File: src/rtl/truth_table_sweeper_if.sv
// Control/result bundle between a test controller (master) and the truth-table sweeper (slave).
interface truth_table_sweeper_if #(
  parameter int N_IN = 3
);
  logic                  start;
  logic [2**N_IN-1:0]    expected;
  logic                  busy;
  logic                  done;
  logic [2**N_IN-1:0]    table_out;
  logic [N_IN:0]         mismatch_cnt;
  logic [N_IN-1:0]       first_fail;
  logic                  fail_valid;
  logic                  pass;

  modport master (
    output start, expected,
    input  busy, done, table_out, mismatch_cnt, first_fail, fail_valid, pass
  );

  modport slave (
    input  start, expected,
    output busy, done, table_out, mismatch_cnt, first_fail, fail_valid, pass
  );
endinterface

File: src/rtl/truth_table_sweeper.sv
// Drives every input vector into a combinational block, holds each for SETTLE cycles,
// samples the block output and compares it with a golden truth table latched at start.
module truth_table_sweeper #(
  parameter int N_IN   = 3,
  parameter int SETTLE = 1
) (
  input  logic                 clk,
  input  logic                 rst_n,
  truth_table_sweeper_if.slave ctl,
  output logic [N_IN-1:0]      vec,
  input  logic                 f_in
);
  localparam int NV = 2**N_IN;
  localparam int WW = $clog2(SETTLE+1);
  localparam logic [WW-1:0]   WLAST = WW'(SETTLE-1);
  localparam logic [N_IN-1:0] VLAST = N_IN'(NV-1);

  typedef enum logic [1:0] {IDLE, HOLD, DONE} state_t;

  state_t          state, state_next;
  logic [WW-1:0]   wcnt;
  logic [NV-1:0]   exp_q;
  logic [NV-1:0]   table_q;
  logic [N_IN:0]   cnt_q;
  logic [N_IN-1:0] first_q;
  logic            fail_valid_q;
  logic            pass_q;
  logic            busy_q;
  logic            done_q;
  logic            sample;
  logic            miss;

  always_ff @(posedge clk) begin
    if (!rst_n) state <= IDLE;
    else        state <= state_next;
  end

  always_comb begin
    state_next = state;
    sample     = 1'b0;
    case (state)
      IDLE: if (ctl.start) state_next = HOLD;
      HOLD: begin
        if (wcnt == WLAST) begin
          sample = 1'b1;
          if (vec == VLAST) state_next = DONE;
        end
      end
      DONE:    state_next = IDLE;
      default: state_next = IDLE;
    endcase
  end

  assign miss = sample && (f_in != exp_q[vec]);

  // Results are registered so that pass is already valid in the done cycle.
  always_ff @(posedge clk) begin
    if (!rst_n) begin
      vec          <= '0;
      wcnt         <= '0;
      exp_q        <= '0;
      table_q      <= '0;
      cnt_q        <= '0;
      first_q      <= '0;
      fail_valid_q <= 1'b0;
      pass_q       <= 1'b0;
      busy_q       <= 1'b0;
      done_q       <= 1'b0;
    end else begin
      case (state)
        IDLE: begin
          if (ctl.start) begin
            exp_q        <= ctl.expected;
            vec          <= '0;
            wcnt         <= '0;
            table_q      <= '0;
            cnt_q        <= '0;
            first_q      <= '0;
            fail_valid_q <= 1'b0;
            pass_q       <= 1'b0;
            busy_q       <= 1'b1;
          end
        end
        HOLD: begin
          if (sample) begin
            table_q[vec] <= f_in;
            if (miss) cnt_q <= cnt_q + 1'b1;
            if (miss && !fail_valid_q) begin
              first_q      <= vec;
              fail_valid_q <= 1'b1;
            end
            // The last vector stays on vec after the sweep rather than wrapping.
            if (vec == VLAST) begin
              done_q <= 1'b1;
              pass_q <= (cnt_q == '0) && !miss;
            end else begin
              vec  <= vec + 1'b1;
              wcnt <= '0;
            end
          end else begin
            wcnt <= wcnt + 1'b1;
          end
        end
        DONE: begin
          done_q <= 1'b0;
          busy_q <= 1'b0;
        end
        default: ;
      endcase
    end
  end

  assign ctl.busy         = busy_q;
  assign ctl.done         = done_q;
  assign ctl.table_out    = table_q;
  assign ctl.mismatch_cnt = cnt_q;
  assign ctl.first_fail   = first_q;
  assign ctl.fail_valid   = fail_valid_q;
  assign ctl.pass         = pass_q;
endmodule

File: src/flat_wrapper.sv
// flat-port wrapper written by rule: the top's interface ports become plain ports
module truth_table_sweeper_flat 
#(
  parameter int N_IN   = 3,
  parameter int SETTLE = 1
)
  (clk, rst_n, vec, f_in, ctl_start, ctl_expected, ctl_busy, ctl_done, ctl_table_out, ctl_mismatch_cnt, ctl_first_fail, ctl_fail_valid, ctl_pass);
  truth_table_sweeper_if #(.N_IN(N_IN)) ctl_i ();
  input  logic clk;
  input  logic rst_n;
  output logic [N_IN-1:0] vec;
  input  logic f_in;
  input wire logic [$bits(ctl_i.start)-1:0] ctl_start;
  input wire logic [$bits(ctl_i.expected)-1:0] ctl_expected;
  output wire logic [$bits(ctl_i.busy)-1:0] ctl_busy;
  output wire logic [$bits(ctl_i.done)-1:0] ctl_done;
  output wire logic [$bits(ctl_i.table_out)-1:0] ctl_table_out;
  output wire logic [$bits(ctl_i.mismatch_cnt)-1:0] ctl_mismatch_cnt;
  output wire logic [$bits(ctl_i.first_fail)-1:0] ctl_first_fail;
  output wire logic [$bits(ctl_i.fail_valid)-1:0] ctl_fail_valid;
  output wire logic [$bits(ctl_i.pass)-1:0] ctl_pass;
  assign ctl_i.start = ctl_start;
  assign ctl_i.expected = ctl_expected;
  assign ctl_busy = ctl_i.busy;
  assign ctl_done = ctl_i.done;
  assign ctl_table_out = ctl_i.table_out;
  assign ctl_mismatch_cnt = ctl_i.mismatch_cnt;
  assign ctl_first_fail = ctl_i.first_fail;
  assign ctl_fail_valid = ctl_i.fail_valid;
  assign ctl_pass = ctl_i.pass;
  truth_table_sweeper #(.N_IN(N_IN), .SETTLE(SETTLE)) u_core (.clk(clk), .rst_n(rst_n), .ctl(ctl_i), .vec(vec), .f_in(f_in));
endmodule
File: config.mk
export PLATFORM = asap7
export DESIGN_NAME = truth_table_sweeper_flat
export DESIGN_NICKNAME = d
export VERILOG_FILES = /design/src/rtl/truth_table_sweeper_if.sv /design/src/rtl/truth_table_sweeper.sv /design/src/flat_wrapper.sv
export SDC_FILE = /design/constraint.sdc
export NUM_CORES = 1
export LEC_CHECK = 0
export ABC_CLOCK_PERIOD_IN_PS = 350
export BUFFER_PORTS_ARGS = -buffer_cell BUFx2_ASAP7_75t_R
export CAP_MARGIN = 20
export CORE_ASPECT_RATIO = 1.1
export CORE_MARGIN = 1
export CORE_UTILIZATION = 30
export CORNER = TC
export CTS_BUF_LIST = BUFx16f_ASAP7_75t_R
export DETAILED_ROUTE_END_ITERATION = 8
export HOLD_SLACK_MARGIN = 15.0
export PLACE_DENSITY = 0.58
export SLEW_MARGIN = 25
export SYNTH_ARGS = -nofsm -noshare
export SYNTH_HDL_FRONTEND = slang
export SYNTH_SLANG_ARGS = --single-unit
File: constraint.sdc
# times in ps, capacitances in fF
create_clock -name clk -period 350 [get_ports clk]
set_input_delay 52.5 -clock clk [delete_from_list [all_inputs] [get_ports clk]]
set_output_delay 52.5 -clock clk [all_outputs]
set_load 5 [all_outputs]
## Word level (Yosys, flattened, before mapping)

Index checks and enable logic that the tools add are counted.
W data, S select, Z words.

| word-level totals | value |
|---|---|
| register bits after elaboration | 33 |
| input port bits | 12 |
| output and inout port bits | 22 |
| word-level logic and storage cells | 89 |

| cells by class | value |
|---|---|
| reduce and logical (&&, ||, !) cells | 21 |
| muxes and demuxes | 40 |
| add/sub/neg operators | 3 |
| order comparisons | 2 |
| equal/unequal tests | 12 |

Operator list:

| operator | count |
|---|---|
| $mux W8 | 2 |
| $pmux W8 S2 | 1 |
| $reduce_and A4 Y1 | 4 |
| $mux W3 | 5 |
| $mux W1 | 14 |
| $mux W4 | 3 |
| $pmux W3 S2 | 2 |
| $reduce_and A3 Y1 | 4 |
| $pmux W1 S2 | 5 |
| $bwmux W8 | 1 |
| $ne A2 B1 Y1 const B | 4 |
| $pmux W4 S2 | 1 |
| $mux W2 | 3 |
| $ne A2 B2 Y1 const B | 3 |
| $reduce_bool A2 Y1 | 3 |
| $add A4 B1 Y4 const B | 1 |
| $logic_and A1 B1 Y1 | 4 |
| $logic_not A4 Y1 | 1 |
| $lt A3 B4 Y1 const B | 1 |
| $pmux W2 S2 | 1 |
| $reduce_and A2 Y1 | 2 |
| $add A3 B1 Y3 const B | 1 |
| $bmux W1 S3 | 1 |
| $demux W1 S3 | 1 |
| other kinds (9) | 10 |

## Logic depth before layout (Yosys ltp)

| depth | value |
|---|---|
| depth after elaboration | 9 |
| depth in mapped cells | 8 |

## Worst setup path before layout

OpenSTA, ideal clock, no wires.

| timing path | value |
|---|---|
| kind | register to register |
| from | register u_core.vec[1] |
| to | register u_core.cnt_q[1] (netlist: u_core.ctl.mismatch_cnt[1]) |
| stages on the path, launching flop included | 9 |
| arrival time | 265.9 ps |
| setup time | 19.8 ps |
| setup slack | 64.3 ps |
| buffers on the path | 1 |
| required time | 330.2 ps |
| period minus slack after synthesis | 285.7 ps |
| cells stage by stage | DFFHQNx1 BUFx6f AND2x2 AO21x1 AO22x2 OR2x2 XNOR2x1 AND4x2 OA31x2 |

| on the way | value |
|---|---|
| longest elaborated chain between the ends | 6 |

RTL lines:

| item | RTL line | source |
|---|---|---|
| start: declaration | truth_table_sweeper.sv:10 | `output logic [N_IN-1:0] vec,` |
| start signal: assignment | truth_table_sweeper.sv:97 | `vec <= vec + 1'b1;` |
| $bmux W1 S3 | truth_table_sweeper.sv:54 | `assign miss = sample && (f_in != exp_q[vec]);` |
| $mux W1 (implied by the code) | truth_table_sweeper.sv:54 |  |
| $ne A1 B1 Y1 | truth_table_sweeper.sv:54 |  |
| $logic_and A1 B1 Y1 | truth_table_sweeper.sv:54 |  |
| $ne A2 B1 Y1 (no line) | -- |  |
| $reduce_and A4 Y1 (no line) | -- |  |
| end signal: assignment | truth_table_sweeper.sv:87 | `if (miss) cnt_q <= cnt_q + 1'b1;` |
| end: declaration | truth_table_sweeper.sv:24 | `logic [N_IN:0] cnt_q;` |

No other way between the ends. The select of a mux whose other input is x is not followed.
A chain may end at the register's enable or synchronous reset.

## Worst setup path in the final report

| timing path | value |
|---|---|
| from | register u_core.vec[0] |
| to | register u_core.cnt_q[1] (netlist: u_core.ctl.mismatch_cnt[1]) |

The elaborated chain is that of the path after synthesis.

==> summary.md <==
| Metric | Value |
|---|---|
| Seq cells post-synth | 32 |
| N_diodes | 0 |
| Routability cong. | 0.519 |
| M3 wire length | 202 um |
| Register area | 9.33 sq um |
| FMAX | 3370 MHz |
| CTS Buf Count | 5 |
| Cells on worst reg2reg path | 7 |
| Critical Path Start | u_core.vec[0]$_SDFFE_PN0P_ |
| Clock root buffer | BUFx16f |
| Crit path capture type | flip-flop |
| Total number of vias | 1,646 |
| Antenna violation net count after detailed routing | 0 |
| Area leader, netlist | DFFHQNx1 |
| Synth Instances | 184 |
| Synth top area share | 40.0% |
| Part of the power in registers | 38.6% |
| Max-Cap Viols | 0 |
| Setup slack at placement | 51.1 ps |
| Asr flop ratio synth | 0% |
| Clock network power share | 48.4% |
| Setup Viol. Count Final | 0 |
| CP endpoint | u_core.ctl.mismatch_cnt[1]$_SDFFE_PN0P_ |
| Vias per cell | 5.82 |
| DP Wirelength | 333 um |
| Final Cycle Share | 84.7% |
| Status | finished, final reports clean |
| Skew final | 2.47 ps |
| CP arrival | 322 ps |
| Reg-to-reg startpoint | u_core.vec[0]$_SDFFE_PN0P_ |
| Drc violations | 0 |
| Final Net Count | 228 |
| CTS sink count | 32 |
| Int Power | 235 uW |
| Reg2Reg Setup Slack | 54 ps |
| First-pass GRT wire length | 738 um |
| Die area | 117 sq um |
| Synthesis-to-layout area growth | 23.2% |
| Core area | 74.6 sq um |
| Main synth FF type | DFFHQNx1 |
| Initial DRT Pass Iterations | 2 |
| CP Class | reg -> reg |
| Starting Density | 31.3% |
| Final Max Tran Viols | 0 |
| Max H-tree Level | 2 |
| Area of the multi-input gates | 11.7 sq um |
| Startpoint Class | flip-flop |
| Reg2reg end | u_core.ctl.mismatch_cnt[1]$_SDFFE_PN0P_ |
| Largest net degree at the start of global routing | 32 |
| Final wirelength | 455 um |
| CTS max path bufs | 2 |
| Part of the power in combinational logic | 13.1% |
| CTS Hold Bufs | 0 |
| List of most frequent post-synthesis cells | 32 x DFFHQNx1, 27 x INVx1, 15 x AND2x2, 15 x OA211x2, 14 x AND3x1 |
| Fillers | 395 |
| Setup ws final | 53.7 ps |
| Most common cell in the netlist | DFFHQNx1 |
| WL M4 | 33 um |
| Mapped Area | 23.3 sq um |
| Iteration-0 DRC Markers | 28 |
| Register area share after synthesis | 40.0% |
| Share of cells above drive strength 1 | 43.8% |
| Resized Gates After CTS | 0 |
| IO buf count | 33 |
| Worst skew pair latency | 40 ps |
| NetSw | 75.8 uW |
| Tot GR Track Use | 4.96% |
| Unrepaired setup endpoints after global routing | no |
| CTS tree | done |
| Ports | 34 |
| Synthesized Nets | 196 |
| Fin crit period | 296 ps |
| Fin Hold WS | 45.2 ps |
| Cell Pwr Density | 10,800 mW/mm^2 |
| Final instance area | 28.7 sq um |
| Avg WL per Cell | 1.61 um |
| Area contributors post-synth | DFFHQNx1 40%, OA211x2 7.5%, AND2x2 5.6%, AND3x1 5.3%, INVx1 5.1% |
| Clk pin slew, worst setup/hold paths | 11 ps |
| Row count | 33 |
| Post-CTS setup buffers | 0 |
| WL M2 | 202 um |
| Vias in the first global route | 1,565 |
| Hold Fails Final Rpt | 0 |
| Leakage | 26.7 nW |
| Worst slew pin tran | 99.8 ps |
| Relative slew margins | 68.8% |
| DP Area | 26.9 sq um |
| Synth cell types | 30 |
| Sw Ratio | 24.4% |
| Setup TNS | 0 ps |
| Worst Path Required | 376 ps |
| Die width | 10.4 um |
| Mean post-synth cell area | 0.127 sq um |
| Maximum VDD drop | 2810 uV |
| Die Y-Extent | 11.2 um |
| Worst hold path type | in -> reg |
| Grt ovf | 0 |
| Synthesis Warnings | 1 |
| Critical path fanouts, max | 9 |
==> power by group through the flow <==
stage / clock network [mW] / registers (mW) / logic (mW)
finish: 0.151 / 0.120 / 0.0406
global route: 0.156 / 0.120 / 0.0426
CTS: 0.152 / 0.120 / 0.0409
detailed placement: 0 / 0.122 / 0.0408
floorplan: 0 / 0.121 / 0.0361
global placement: 0 / 0.122 / 0.0408
==> routing by layer <==
metal  vias to the layer above  share of wire [%]  global-route usage [%]
M4                          19                7.3                    2.46
M1                         685                  -                       -
M7                           -                  0                       0
M6                           0                  0                       0
M5                           0                3.7                    1.82
M3                          65                 44                    9.03
M2                         877                 44                    11.1
==> per-stage QoR <==
stage                     util, %  cells  power [mW]
final                        38.5    283       0.311
after global routing         38.5    283       0.319
after CTS                    38.5    283       0.313
after detailed placement     36.1    275       0.163
after global placement       36.1    275       0.163
after floorplan                 -    184       0.157
==> cell type report <==
cell class                 instances  share of cell area, %
multi-input combinational        112                   40.8
inverter                          30                   4.82
timing repair buffer              35                   8.98
clock inverter                     3                  0.660
sequential                        32                   32.5
clock buffer                       5                   5.58
tap                               66                   6.70
==> cells by family (layout without fill, tap and decap cells) <==
logic type	after synthesis	count (layout)	share of synthesized area, %
AO/OA/AOI/OAI	46	46	22.9
buffers and inverters	40	73	9.75
XOR/XNOR	2	2	1.50
AND/OR/NAND/NOR	64	64	25.9
flip-flops	32	32	40.0
==> cells in the final DEF, fill, tap and decap left out <==
cell      instances
AND4x2            2
INVx1            27
DFFHQNx1         32
XNOR2x1           2
OR3x1             8
AOI21x1           2
NOR3x2            1
AND3x1           14
NOR3x1            1
NOR2x1            6
INVx2             3
OA33x2            1
BUFx3             2
OA31x2            1
OR4x2             2
AO21x1            9
OA211x2          15
BUFx16f           5
OA21x2            9
NAND2x1          11
AND4x1            1
OR4x1             2
OAI21x1           1
AOI211x1          3
AO32x1            3
INVx3             3
BUFx2            33
AND2x2           15
AO22x2            2
OR2x2             1
==> worst max-delay path: stages, from the launching register on <==
cell      delay (ps)
DFFHQNx1          82
INVx3             24
AND2x2            27
AO22x2            29
OR2x2             26
XNOR2x1           23
AND4x2            40
OA31x2            29
==> sequential cells by signal (all words and copies together) (netlist names) <==
signal	count
u_core.ctl.first_fail	3
u_core.vec	3
u_core.ctl.fail_valid	1
u_core.ctl.table_out	8
u_core.state	2
u_core.ctl.pass	1
u_core.ctl.busy	1
u_core.ctl.done	1
u_core.exp_q	8
u_core.ctl.mismatch_cnt	4
==> how the worst min path moves through the flow <==
stage	start	end	depth (start not counted)
global placement	u_core.ctl.table_out[3]$_SDFFE_PN0P_	u_core.ctl.table_out[3]$_SDFFE_PN0P_	2
finish	ctl_expected[1]	u_core.exp_q[1]$_SDFFE_PN0P_	2
CTS	ctl_expected[1]	u_core.exp_q[1]$_SDFFE_PN0P_	2
global route	ctl_expected[1]	u_core.exp_q[1]$_SDFFE_PN0P_	2
floorplan	rst_n	u_core.ctl.table_out[3]$_SDFFE_PN0P_	2
detailed placement	u_core.ctl.table_out[3]$_SDFFE_PN0P_	u_core.ctl.table_out[3]$_SDFFE_PN0P_	2
Note: power is estimated with default switching activity, not from simulation.
